`src/rtl/logic_gate_pkg.sv`:
```
// Shared definitions for the logic gate unit: op codes, sweep FSM states
// and the truth word a correct gate core produces.
package logic_gate_pkg;

  localparam logic [2:0] OP_AND  = 3'd0;
  localparam logic [2:0] OP_NAND = 3'd1;
  localparam logic [2:0] OP_OR   = 3'd2;
  localparam logic [2:0] OP_NOR  = 3'd3;
  localparam logic [2:0] OP_XOR  = 3'd4;
  localparam logic [2:0] OP_XNOR = 3'd5;
  localparam logic [2:0] OP_NOT  = 3'd6;
  localparam logic [2:0] OP_BUF  = 3'd7;

  typedef enum logic [1:0] {
    ST_IDLE  = 2'd0,
    ST_SWEEP = 2'd1,
    ST_DONE  = 2'd2
  } state_t;

  // Truth word for ops 7..0, one nibble per op, bit index {a,b}.
  localparam logic [31:0] TT_EXPECT = 32'hC3961E78;

endpackage

```
`src/rtl/gate_core.sv`:
```
// Combinational bitwise gate: applies one of eight 2-input functions
// independently to every bit of the operands.
module gate_core
  import logic_gate_pkg::*;
#(
  parameter int WIDTH = 8
) (
  input  logic [2:0]       op,
  input  logic [WIDTH-1:0] a,
  input  logic [WIDTH-1:0] b,
  output logic [WIDTH-1:0] y
);

  // Function select; ops NOT and BUF look only at operand a.
  always_comb begin
    y = '0;
    case (op)
      OP_AND:  y = a & b;
      OP_NAND: y = ~(a & b);
      OP_OR:   y = a | b;
      OP_NOR:  y = ~(a | b);
      OP_XOR:  y = a ^ b;
      OP_XNOR: y = ~(a ^ b);
      OP_NOT:  y = ~a;
      OP_BUF:  y = a;
      default: y = '0;
    endcase
  end

endmodule

```
`src/rtl/logic_gate_unit.sv`:
```
// Registered multi-function gate unit with valid/ready handshake and a
// built-in truth-table sweep that exercises the shared gate core.
module logic_gate_unit
  import logic_gate_pkg::*;
#(
  parameter int WIDTH = 8
) (
  input  logic             clk,
  input  logic             rst,
  input  logic             in_valid,
  output logic             in_ready,
  input  logic [2:0]       op,
  input  logic [WIDTH-1:0] a,
  input  logic [WIDTH-1:0] b,
  output logic             out_valid,
  input  logic             out_ready,
  output logic [WIDTH-1:0] y,
  input  logic             start,
  output logic             busy,
  output logic             done,
  output logic [31:0]      tt
);

  state_t           state, state_nxt;
  logic [4:0]       idx;
  logic             accept;
  logic             start_go;
  logic             sweeping;
  logic [2:0]       core_op;
  logic [WIDTH-1:0] core_a;
  logic [WIDTH-1:0] core_b;
  logic [WIDTH-1:0] core_y;
  logic             vld_p1;
  logic [WIDTH-1:0] y_p1;

  assign sweeping  = (state == ST_SWEEP);
  assign in_ready  = (state == ST_IDLE) && (!vld_p1 || out_ready);
  assign accept    = in_valid && in_ready;
  // A sweep may only start from an empty output stage, and never in the
  // same cycle a beat is taken, so the two users of the core never collide.
  assign start_go  = (state == ST_IDLE) && start && !vld_p1 && !accept;

  // The sweep generator owns the core while sweeping.
  assign core_op = sweeping ? idx[4:2] : op;
  assign core_a  = sweeping ? {WIDTH{idx[1]}} : a;
  assign core_b  = sweeping ? {WIDTH{idx[0]}} : b;

  gate_core #(.WIDTH(WIDTH)) u_core (
    .op (core_op),
    .a  (core_a),
    .b  (core_b),
    .y  (core_y)
  );

  // Sweep FSM state register.
  always_ff @(posedge clk) begin
    if (rst) state <= ST_IDLE;
    else     state <= state_nxt;
  end

  // Sweep FSM next-state and status outputs.
  always_comb begin
    state_nxt = state;
    busy      = 1'b0;
    done      = 1'b0;
    case (state)
      ST_IDLE: begin
        if (start_go) state_nxt = ST_SWEEP;
      end
      ST_SWEEP: begin
        busy = 1'b1;
        if (idx == 5'd31) state_nxt = ST_DONE;
      end
      ST_DONE: begin
        done      = 1'b1;
        state_nxt = ST_IDLE;
      end
      default: state_nxt = ST_IDLE;
    endcase
  end

  // Sweep index and truth-word capture; tt holds between sweeps.
  always_ff @(posedge clk) begin
    if (rst) begin
      tt  <= '0;
      idx <= '0;
    end else if (start_go) begin
      tt  <= '0;
      idx <= '0;
    end else if (sweeping) begin
      tt[idx] <= core_y[0];
      idx     <= idx + 5'd1;
    end
  end

  // ---- stage p1: registered result ----
  // Output register: load on accept, otherwise drain on consume.
  always_ff @(posedge clk) begin
    if (rst) begin
      vld_p1 <= 1'b0;
      y_p1   <= '0;
    end else if (accept) begin
      vld_p1 <= 1'b1;
      y_p1   <= core_y;
    end else if (vld_p1 && out_ready) begin
      vld_p1 <= 1'b0;
    end
  end

  assign out_valid = vld_p1;
  assign y         = y_p1;

endmodule

```
`config.mk`:
```
export PLATFORM = ihp-sg13g2
export DESIGN_NAME = logic_gate_unit
export DESIGN_NICKNAME = d
export VERILOG_FILES = /design/src/rtl/logic_gate_pkg.sv /design/src/rtl/gate_core.sv /design/src/rtl/logic_gate_unit.sv
export SDC_FILE = /design/constraint.sdc
export NUM_CORES = 1
export LEC_CHECK = 0
export BUFFER_PORTS_ARGS = -buffer_cell sg13g2_buf_4
export CAP_MARGIN = 15
export CORE_UTILIZATION = 63
export CTS_BUF_LIST = sg13g2_buf_4
export CTS_CLUSTER_SIZE = 6
export DETAILED_ROUTE_END_ITERATION = 16
export GPL_TIMING_DRIVEN = 1
export HOLD_SLACK_MARGIN = 0.1
export PLACE_DENSITY_LB_ADDON = 0.3
export SYNTH_ARGS = -nofsm -noshare
export SYNTH_HDL_FRONTEND = slang
export SYNTH_SLANG_ARGS = --single-unit
```
`constraint.sdc`:
```
create_clock -name clk -period 2.65 [get_ports clk]
set_input_delay 0.53 -clock clk [delete_from_list [all_inputs] [get_ports clk]]
set_output_delay 0.53 -clock clk [all_outputs]
set_load 0.03 [all_outputs]
```
Yosys cells after proc, flatten, opt, wreduce, memory -nomap -nowiden --
Index checks and enable logic that the tools add are counted.
Operators by class: bitwise operators 7, div/mod/pow operators 0, equal/unequal tests 12, magnitude comparators 2, muxes and demuxes 14, reduce and logical (&&, ||, !) cells 15, shift-type cells 0, $mul 0, add/subtract/negate cells 1
Operator list (number):
- case mux 8 bit (8 select lines) | 1
- bitwise mux 32 bit | 1
- NOT 8 bit | 4
- two-way mux 8 bit | 2
- equality test 3 bit (second input constant) | 4
- bitwise AND 8 bit | 1
- bitwise OR 8 bit | 1
- XOR 8 bit | 1
- logical AND 1 bit | 7
- equality test 3 x 2 -> 1 bit (second input constant) | 2
- < comparator 5 x 6 -> 1 bit (second input constant) | 1
- adder 5 x 1 -> 5 bit (second input constant) | 1
- demux 1 bit (select 5 bit) | 1
- equality test 5 bit (second input constant) | 1
- >= comparator 5 x 1 -> 1 bit (second input constant) | 1
- two-way mux 1 bit | 5
- two-way mux 2 bit | 2
- case mux 2 bit (2 select lines) | 1
- equality test 3 x 1 -> 1 bit (second input constant) | 1
- logical NOT 3 bit | 1
- two-way mux 3 bit | 1
- equality test 2 x 1 -> 1 bit (second input constant) | 1
- equality test 2 bit (second input constant) | 1
- logical NOT 1 bit | 2
- 7 further kinds | 7
Word-level totals: output and inout bits 44, logic and storage cells 56, input bits 24, memories kept 0, latch bits 0, flip-flop bits (word level) 48, RAM bits 0, bits in read-only memories 0

Depth between registers and ports, before layout --
Gate-level depths: netlist (run 1).
depth in word-level cells 8, gate-level depth with buffers 10, mapped depth without buffers 7

By module --
From an unflattened synthesis (run 1), not the netlist that was laid out.
Second synthesis, totals: cell total of the unflattened synthesis 343, area total of the unflattened synthesis 5336.2 µm²
Modules (own cells, without submodules):
- logic_gate_unit | times used 1, cells an instance 279, area an instance 4545.1 µm²
- gate_core | times used 1, cells an instance 64, area an instance 791.1 µm²

Least setup slack after synthesis (run 1) --
No wires, ideal clock.
kind input to register, from in op[2], to reg y_p1[0], in the netlist y[0], slack 1.156 ns, buffers on the path 2, data required time 2.511 ns, stages on the path 7, library setup time 0.139 ns, data arrival time 1.355 ns, cell sequence buf_1 and2_1 mux2_2 buf_8 or4_1 a21o_1 a221oi_1
On the way: word-level cells in the longest chain between the ends 3, elaborated cells between the ends (all ways) 10, classes of those cells eq/ne (7); mux (2); reduce/logical (1)
RTL lines:
- start, declared | RTL line logic_gate_unit.sv:12 | input logic [2:0] op,
- two-way mux 3 bit (*) | RTL line logic_gate_unit.sv:44 | assign core_op = sweeping ? idx[4:2] : op;
- equality test 3 bit (tied with other cells) | RTL line gate_core.sv:17 | case (op)
- case mux 8 bit (8 select lines) (*) | RTL line gate_core.sv:17
- end signal, assigned | RTL line logic_gate_unit.sv:104 | y_p1 <= core_y;
- end, declared | RTL line logic_gate_unit.sv:34 | logic [WIDTH-1:0] y_p1;
Every way passes the cells marked *; elsewhere a longest branch is shown, timed or not. A chain may end at the register's enable or synchronous reset.

Worst setup path after layout (run 1) --
from reg state[1], to reg y_p1[3], in the netlist y[3]
On the way: word-level cells in the longest chain between the ends 5, elaborated cells between the ends (all ways) 23, classes of those cells eq/ne (8); mux (4); bitwise (7); reduce/logical (4)
RTL lines:
- start, declared | RTL line logic_gate_unit.sv:24 | state_t state, state_nxt;
- start signal, assigned | RTL line logic_gate_unit.sv:58 | else state <= state_nxt;
- equality test 2 x 1 -> 1 bit | RTL line logic_gate_unit.sv:36 | assign sweeping = (state == ST_SWEEP);
- two-way mux 8 bit (on tied branches) | RTL line logic_gate_unit.sv:45, logic_gate_unit.sv:46
- XOR 8 bit (tied with other cells) | RTL line gate_core.sv:22, gate_core.sv:23
- NOT 8 bit (on tied branches) | RTL line gate_core.sv:23, gate_core.sv:19, gate_core.sv:21
- case mux 8 bit (8 select lines) | RTL line gate_core.sv:17
Parallel ways exist; a longest one is shown, timed or not.

==> results of run 1 <==
## worst max-delay path, stage by stage (launching register included)
cell	delay, ns
dfrbpq_1	0.21
nand2b_2	0.19
buf_1	0.19
mux2_1	0.22
buf_1	0.19
buf_1	0.21
nand4_1	0.14
nand3_1	0.08
a21oi_1	0.07
a221oi_1	0.13
## cell usage in the layout, fill, tap and decap left out, drive strengths merged, types with 19 or more instances in the layout
| cell type | n |
|---|---|
| buf | 111 |
| nor2 | 59 |
| o21ai | 35 |
| nand2 | 25 |
| a21oi | 37 |
| nand3 | 20 |
| dfrbpq | 48 |
| inv | 28 |
| tiehi | 48 |
| mux2 | 19 |
## sequential cells by signal, summed over array words and instances (netlist names)
signal / count
y: 8
out_valid: 1
tt: 32
idx: 5
state: 2
## stage by stage
stage	hold slack, ns	power [mW]
floorplan	0.2656	1.199
global placement	0.2617	1.256
detailed placement	0.2662	1.264
CTS	0.2795	1.536
global route	0.2971	1.591
finish	0.2792	1.536
## path summary, 6_finish.rpt
path                  from      to  cells after the start
setup / recovery  state[1]    y[3]                      9
hold / removal      tt[15]  tt[15]                      2
setup reg to reg  state[1]    y[3]                      9
hold reg to reg     tt[15]  tt[15]                      2
## metal layers
metal | vias up | share of wire, % | wire [um] | global-route usage (%)
Metal1 | 1689 | - | - | -
Metal2 | 1514 | 53 | 7085 | 30.00
Metal3 | 189 | 39 | 5238 | 14.20
Metal4 | 0 | 7.5 | 994 | 0.3986
Metal5 | - | 0 | 0 | 0
## final cells by class
cell class,instances,area (um^2)
Inverter,28,154.2
Tie cell,48,348.4
Timing Repair Buffer,102,1227
Multi-Input combinational cell,314,3135
Sequential cell,48,2351
Clock buffer,9,130.6
Fill cell,403,1862
## cells by family after synthesis
family                    Yosys count
and+or+nand+nor                   177
DFF                                48
xor gates and xnor gates           17
other                               1
buffers and inverters              61
AOI/OAI and AO/OA                 101
muxes                              19
## power groups by stage
stage	logic [mW]	registers (mW)	clock network (mW)
6_report	0.253	1.00	0.280
5_1_grt	0.275	1.00	0.313
4_1_cts	0.248	1.00	0.284
3_5_place_dp	0.247	1.02	0
3_3_place_gp	0.240	1.02	0
2_1_floorplan	0.172	1.03	0
==> flow_summary.json, run 1 <==
{
  "clock_skew_ns": 0.004062,
  "intPower_mw": 1.228,
  "path_class": "flop to flop",
  "switchingPower_uw": 307.7,
  "overflow": 0,
  "diodes": 0,
  "place.gp.congestion": 0.5118,
  "rrSetupSlack_ns": 0.89,
  "end_kind": "flop",
  "ys_types": 35,
  "synth-simple-area-share_pct": 24.96,
  "antenna_found_initial": 0,
  "switching_share_pct": 20.03,
  "num_io_pins": 68,
  "final.period_utilization_pct": 66.51,
  "cts_inserted_buffers": 9,
  "grt_pass1_wl_mm": 21.47,
  "syn-cell-area_mm2": 0.006064,
  "ant_nets": 0,
  "layout-drive-gt1-share_pct": 14.94,
  "syn2layout_area_growth_pct": 21.16,
  "maxSlewViolCount": 0,
  "cts_tree": "done",
  "dieHeight_um": 133.1,
  "drv_fanout": 0,
  "synth_comb_area_leader": "simple AND/OR/NAND/NOR gates",
  "dieArea_mm2": 0.01772,
  "max-slew-margin-rel_pct": 85.44,
  "synth_seq_cells": 48,
  "postCtsSetupRepairBufs": 0,
  "comb_power_share_pct": 16.5,
  "track_usage_pct": 10.64,
  "maxCapViolations": 0,
  "fin_ws_ns": 0.8874,
  "synth_top_cell_by_area": "dfrbpq_1",
  "nNetsFinal": 575,
  "required_ns": 2.74,
  "status": "complete, no violations",
  "synth.avg_cell_area_um2": 14.30,
  "numPortBuffers": 67,
  "grt_pass1_vias": 3290,
  "p_leak_nw": 162.6,
  "ctsLongestPathBuffers": 2,
  "max_freq_mhz": 567.4,
  "core-area_mm2": 0.009208,
  "vias": 3392,
  "row_count": 25,
  "clk_pin_slew_ns": 0.05,
  "cts_resized": 0,
  "stdcell_area_mm2": 0.007347,
  "clock_power_share_pct": 18.2,
  "die_x_um": 133.1,
  "setup_viol": 0,
  "worstMarginPinSlew_ns": 0.3651,
  "seq_power_share_pct": 65.3,
  "hpwl_mm": 10.89,
  "place_inst": 540,
  "drtIter0Drc": 364,
  "numClockSinks": 48,
  "cts_hold_buf": 0,
  "initial_core_util_pct": 65.85,
  "firstDrtPassIters": 5,
  "dpl_cell_area_mm2": 0.007216,
  "yosys.area_share.xor_xnor_pct": 4.070,
  "drt_wl_total_mm": 13.32,
  "synth_cells": 424,
  "rsz0062_at_grt": "no",
  "grt_max_degree": 9,
  "htreeDepth": 3,
  "finalSetupTns_ns": 0,
  "drcViolationCount": 0,
  "ys_seq_area_share_pct": 38.78,
  "clk_latency_ns": 0.23,
  "yosysWarnings": 1,
  "crit_path_start_kind": "flop",
  "worstPathArrival_ns": 1.86,
  "synth_top_area_share_pct": 38.78,
  "fin_util_pct": 79.78,
  "synthMuxAreaShare_pct": 5.715,
  "powerDensity_mw_per_mm2": 209.1,
  "wl_per_cell_um": 24.26,
  "synth_ff_type": "dfrbpq_1",
  "min_path_type": "flop to flop",
  "yosysMostFrequentCell": "nor2_1",
  "synth_common_cells": "nor2_1, dfrbpq_1, a21oi_1",
  "synth_compound_area_share_pct": 16.96,
  "place_ws_ns": 0.9385,
  "cts_root_buf": "buf_4",
  "irDropWorstVdd_mv": 2.848,
  "taps": 0,
  "instances_no_fill": 549,
  "vias_per_cell": 6.179,
  "worst-path-max-fanout": 8,
  "min_period_ns": 1.763,
  "synthTopCellsByArea": "dfrbpq_1, nor2_1, a21oi_1",
  "hold_viol": 0
}
(Power assumes the default switching activity.)
==> inputs of run 2 (changes only) <==
- CORE_UTILIZATION: 63 -> 58
- clock period: 2.65 -> 1.7 ns (I/O delays scaled with it)
==> run 2 against run 1 <==
- hold slack got worse by 0.029 ns
- combinational power rose by 58%
- clock skew rose by 0.0011 ns
- first-iteration DRC count fell by 25%
- cell area rose by 1.2%
- wire length fell by 0.47%
- non-clock buffer count rose by 10
- utilization fell by 5.4 points
- flip-flop and latch count did not move
==> flow_summary.json, run 2 (synthesis gave the netlist of run 1 again) <==
{
  "status": "complete, no violations",
  "dieHeight_um": 137.3,
  "vias_per_cell": 6.138,
  "grt_pass1_wl_mm": 21.12,
  "hold_viol": 0,
  "p_leak_nw": 199.4,
  "layout_common_cells": "buf_4, nor2_1, dfrbpq_1, tiehi, buf_1",
  "setup_viol": 0,
  "clock_skew_ns": 0.005188,
  "row_count": 26,
  "wl_per_cell_um": 23.71,
  "min_path_type": "primary input to flop",
  "vias": 3431,
  "finalSetupTns_ns": 0,
  "core-area_mm2": 0.01000,
  "critPathTopFamily": "buffers and inverters",
  "cpMostUsedCell": "buf_1",
  "regMostFlops": "tt",
  "max-slew-margin-rel_pct": 85.24,
  "htreeDepth": 3,
  "numClockSinks": 48,
  "largest_reg_flops": 32,
  "maxCapViolations": 0,
  "taps": 0,
  "seqCellArea_mm2": 0.002351,
  "max_freq_mhz": 632.0,
  "grt_pass1_vias": 3357,
  "postCtsSetupRepairBufs": 0,
  "worst-path-max-fanout": 8,
  "layout-drive-gt1-share_pct": 15.74,
  "final.fill_count": 500,
  "critical-path-slowest-cell": "dfrbpq_1",
  "crit_path_start_kind": "flop",
  "drt_wl_total_mm": 13.26,
  "nNetsFinal": 585,
  "irDropWorstVdd_mv": 4.936,
  "cts_tree": "done",
  "num_io_pins": 68,
  "initial_core_util_pct": 60.63,
  "cts_resized": 0,
  "antenna_found_initial": 0,
  "hpwl_mm": 10.83,
  "syn2layout_area_growth_pct": 22.62,
  "place_ws_ns": 0.1953,
  "path_class": "flop to output port",
  "diodes": 0,
  "drcViolationCount": 0,
  "grt_max_degree": 9,
  "cts_inserted_buffers": 9,
  "rsz0062_at_grt": "no",
  "drtIter0Drc": 274,
  "die_x_um": 137.3,
  "crit_buf_inv": 5,
  "min_period_ns": 1.582,
  "multi_input_area_mm2": 0.003135,
  "final.period_utilization_pct": 93.07,
  "worstPathArrival_ns": 1.24,
  "cpPeakStageDelay_ns": 0.24,
  "track_usage_pct": 9.700,
  "maxSlewViolCount": 0,
  "cts_root_buf": "buf_4",
  "numPortBuffers": 67,
  "fin_ws_ns": 0.1178,
  "mostFrequentLayoutCell": "buf_4",
  "firstDrtPassIters": 4,
  "place.gp.congestion": 0.5106,
  "ant_nets": 0,
  "required_ns": 1.36,
  "cts_hold_buf": 0,
  "drv_fanout": 0,
  "dieArea_mm2": 0.01884,
  "clk_pin_slew_ns": 0.05,
  "ctsLongestPathBuffers": 2,
  "clk_latency_ns": 0.23,
  "path_cells": "nand2b_2 > buf_1 > inv_2 > buf_2 > buf_1 > buf_4",
  "overflow": 0,
  "powerDensity_mw_per_mm2": 322.3,
  "worstMarginPinSlew_ns": 0.3702,
  "end_kind": "output port"
}
[run 2: changes by cell type in the layout (fill, tap and decap cells not counted), sizes merged]
cell,previous run,this run
buf,111,121
[run 2: per-stage QoR]
stage / utilization [%] / area, um^2 / total power [mW] / instances / hold WS [ns]
finish: 74.35 / 7435 / 2.396 / 559 / 0.2506
global route: 74.35 / 7435 / 2.486 / 559 / 0.2232
CTS: 74.33 / 7434 / 2.399 / 559 / 0.2414
detailed placement: 73.02 / 7303 / 1.976 / 550 / 0.2721
global placement: 73.02 / 7303 / 1.968 / 550 / 0.2628
floorplan: - / 6405 / 1.868 / 471 / 0.2656
[run 2: routing by layer]
metal / vias to the layer above / wire length, um / share of wire [%] / global-route usage [%]
Metal1: 1713 / - / - / -
Metal2: 1548 / 6630 / 50 / 25.05
Metal3: 170 / 5709 / 43 / 14.44
Metal4: 0 / 916 / 6.9 / 0.7591
Metal5: - / 0 / 0 / 0
[run 2: power by group]
part | internal [mW] | switching [mW]
Clock | 0.195 | 0.237
Sequential | 1.55 | 0.0104
Combinational | 0.172 | 0.229
[run 2: area by class of cell]
cell class                      count  area share [%]
Clock buffer                        9           1.757
Sequential cell                    48           31.63
Tie cell                           48           4.685
Timing Repair Buffer              112           17.69
Inverter                           28           2.074
Multi-Input combinational cell    314           42.17
[run 2: final timing paths]
| check | cells past startpoint | endpoint | slack [ns] | startpoint |
|---|---|---|---|---|
| max | 6 | busy | 0.12 | state[0] |
| min | 2 | out_valid | 0.25 | rst |
| max reg2reg | 9 | y[2] | 0.15 | state[0] |
| min reg2reg | 1 | tt[1] | 0.28 | tt[1] |
==> inputs of run 3 (changes only) <==
- CORE_ASPECT_RATIO: unset -> 0.7
- MAX_ROUTING_LAYER: unset -> Metal4
==> run 3 against run 2 <==
- sequential power is essentially flat
- non-clock buffer count increased by 2
- cell area up 0.34%
- wire length grew 4.3%
- first-iteration DRC count decreased by 14%
- total power up 0.94%
- sequential share of layout area fell by 0.11 points
- highest routed layer unchanged
- setup slack worse by 0.0084 ns
- die area grew 0.60%
- clock skew rose by 0.0031 ns
- flip-flop and latch count did not move
==> flow_summary.json, run 3 (synthesis gave the netlist of run 1 again) <==
{
  "powerDensity_mw_per_mm2": 324.2,
  "syn2layout_area_growth_pct": 23.04,
  "layout-drive-gt1-share_pct": 15.86,
  "reg2reg_depth": 7,
  "cts_resized": 0,
  "ctsLongestPathBuffers": 2,
  "finalSetupTns_ns": 0,
  "min_path_type": "primary input to flop",
  "cts_inserted_buffers": 9,
  "path_cells": "nand2b_2 > buf_8 > inv_2 > buf_1 > buf_1 > buf_4",
  "ant_nets": 0,
  "worstPathArrival_ns": 1.25,
  "drtIter0Drc": 235,
  "overflow": 0,
  "max_freq_mhz": 628.7,
  "worst-path-max-fanout": 8,
  "min_path_cells": 2,
  "largest_reg_flops": 32,
  "hpwl_mm": 11.35,
  "cpPeakStageDelay_ns": 0.25,
  "dieArea_mm2": 0.01895,
  "cts_tree": "done",
  "grt_pass1_wl_mm": 21.79,
  "finalPower_mw": 2.419,
  "regMostFlops": "tt",
  "irDropWorstVdd_mv": 4.642,
  "antenna_found_initial": 0,
  "row_count": 22,
  "vias": 3424,
  "dieHeight_um": 120.5,
  "place.gp.congestion": 0.6366,
  "seqCellArea_mm2": 0.002351,
  "final.fill_count": 496,
  "rsz0062_at_grt": "no",
  "regToRegStartpoint": "state[0]",
  "setup_viol": 0,
  "initial_core_util_pct": 59.81,
  "maxCapViolations": 0,
  "p_leak_nw": 209.9,
  "hold_viol": 0,
  "num_io_pins": 68,
  "maxSlewViolCount": 0,
  "final.period_utilization_pct": 93.56,
  "rrSetupSlack_ns": 0.17,
  "instances_no_fill": 561,
  "drcViolationCount": 0,
  "nNetsFinal": 587,
  "core-area_mm2": 0.01014,
  "cpMostUsedCell": "buf_1",
  "grt_max_degree": 9,
  "layout_common_cells": "buf_4, nor2_1, dfrbpq_1, tiehi, buf_1",
  "mostFrequentLayoutCell": "buf_4",
  "crit_path_start_kind": "flop",
  "clock_skew_ns": 0.008300,
  "critical-path-slowest-cell": "dfrbpq_1",
  "track_usage_pct": 13.87,
  "max-slew-margin-rel_pct": 83.19,
  "cts_root_buf": "buf_4",
  "worstMarginPinSlew_ns": 0.4214,
  "min_from": "rst",
  "status": "complete, no violations",
  "drv_fanout": 0,
  "die_x_um": 157.2,
  "firstDrtPassIters": 4,
  "grt_pass1_vias": 3498,
  "required_ns": 1.36,
  "diodes": 0,
  "place_inst": 549,
  "clk_pin_slew_ns": 0.05,
  "numPortBuffers": 67,
  "multi_input_area_mm2": 0.003135,
  "taps": 0,
  "end_kind": "output port",
  "vias_per_cell": 6.103,
  "clk_latency_ns": 0.23,
  "whs_endpoint": "out_valid",
  "min_period_ns": 1.591,
  "htreeDepth": 3,
  "r2r-end": "y[0]",
  "drt_wl_total_mm": 13.82,
  "numClockSinks": 48,
  "wl_per_cell_um": 24.64,
  "path_class": "flop to output port"
}
-- run 3: cell count changes in the layout (fill, tap and decap cells not counted), sizes merged --
cell	change
buf	+2
-- run 3: layout make-up --
class,count,share of cell area [%]
clock buffers,9,1.751
inverters,28,2.067
multi-input cells,314,42.02
flip-flops and latches,48,31.52
tie cells,48,4.669
repair buffers,114,17.97
-- run 3: stage by stage --
step | utilization (%) | hold slack (ns) | area (um^2) | setup slack, ns
floorplan | - | 0.2656 | 6405 | 0.3965
global placement | 72.08 | 0.2638 | 7308 | 0.2463
detailed placement | 72.08 | 0.2712 | 7308 | 0.1596
CTS | 73.37 | 0.2406 | 7439 | 0.05776
global route | 73.59 | 0.2305 | 7461 | 0.02370
finish | 73.59 | 0.2505 | 7461 | 0.1094
-- run 3: routing by layer --
layer   up-vias  global-route usage (%)  routed length, um
Metal5        -                       -                  0
Metal2     1522                   22.70               6172
Metal1     1712                       -                  -
Metal3      190                   17.12               6540
Metal4        0                  0.8299               1108
-- run 3: report_power, final --
group / internal [mW] / switching, mW
Combinational: 0.177 / 0.235
Sequential: 1.55 / 0.0111
Clock: 0.195 / 0.249
Total: 1.92 / 0.495
-- run 3: worst max-delay path, delay by kind of cell, from the launching register on --
kind	cells	cell delay, ns
flip-flops	1	0.25
AND/OR/NAND/NOR	1	0.14
buffers and inverters	5	0.63
-- run 3: how the worst max path moves through the flow --
| stage | startpoint | endpoint | slack [ns] | depth (start not counted) |
|---|---|---|---|---|
| final | state[0] | busy | 0.11 | 6 |
| after global routing | state[0] | busy | 0.02 | 6 |
| after CTS | state[0] | busy | 0.06 | 6 |
| after detailed placement | state[0] | y[5] | 0.16 | 7 |
| after global placement | state[1] | y[5] | 0.25 | 8 |
| after floorplan | op[2] | y[0] | 0.40 | 7 |
-- run 3: repair_timing --
action                                 4_1_cts  5_1_grt
endpoints found under the hold margin        0        0
setup buffers                                0        3
setup endpoints to repair                    0        3
hold buffers                                 0        0
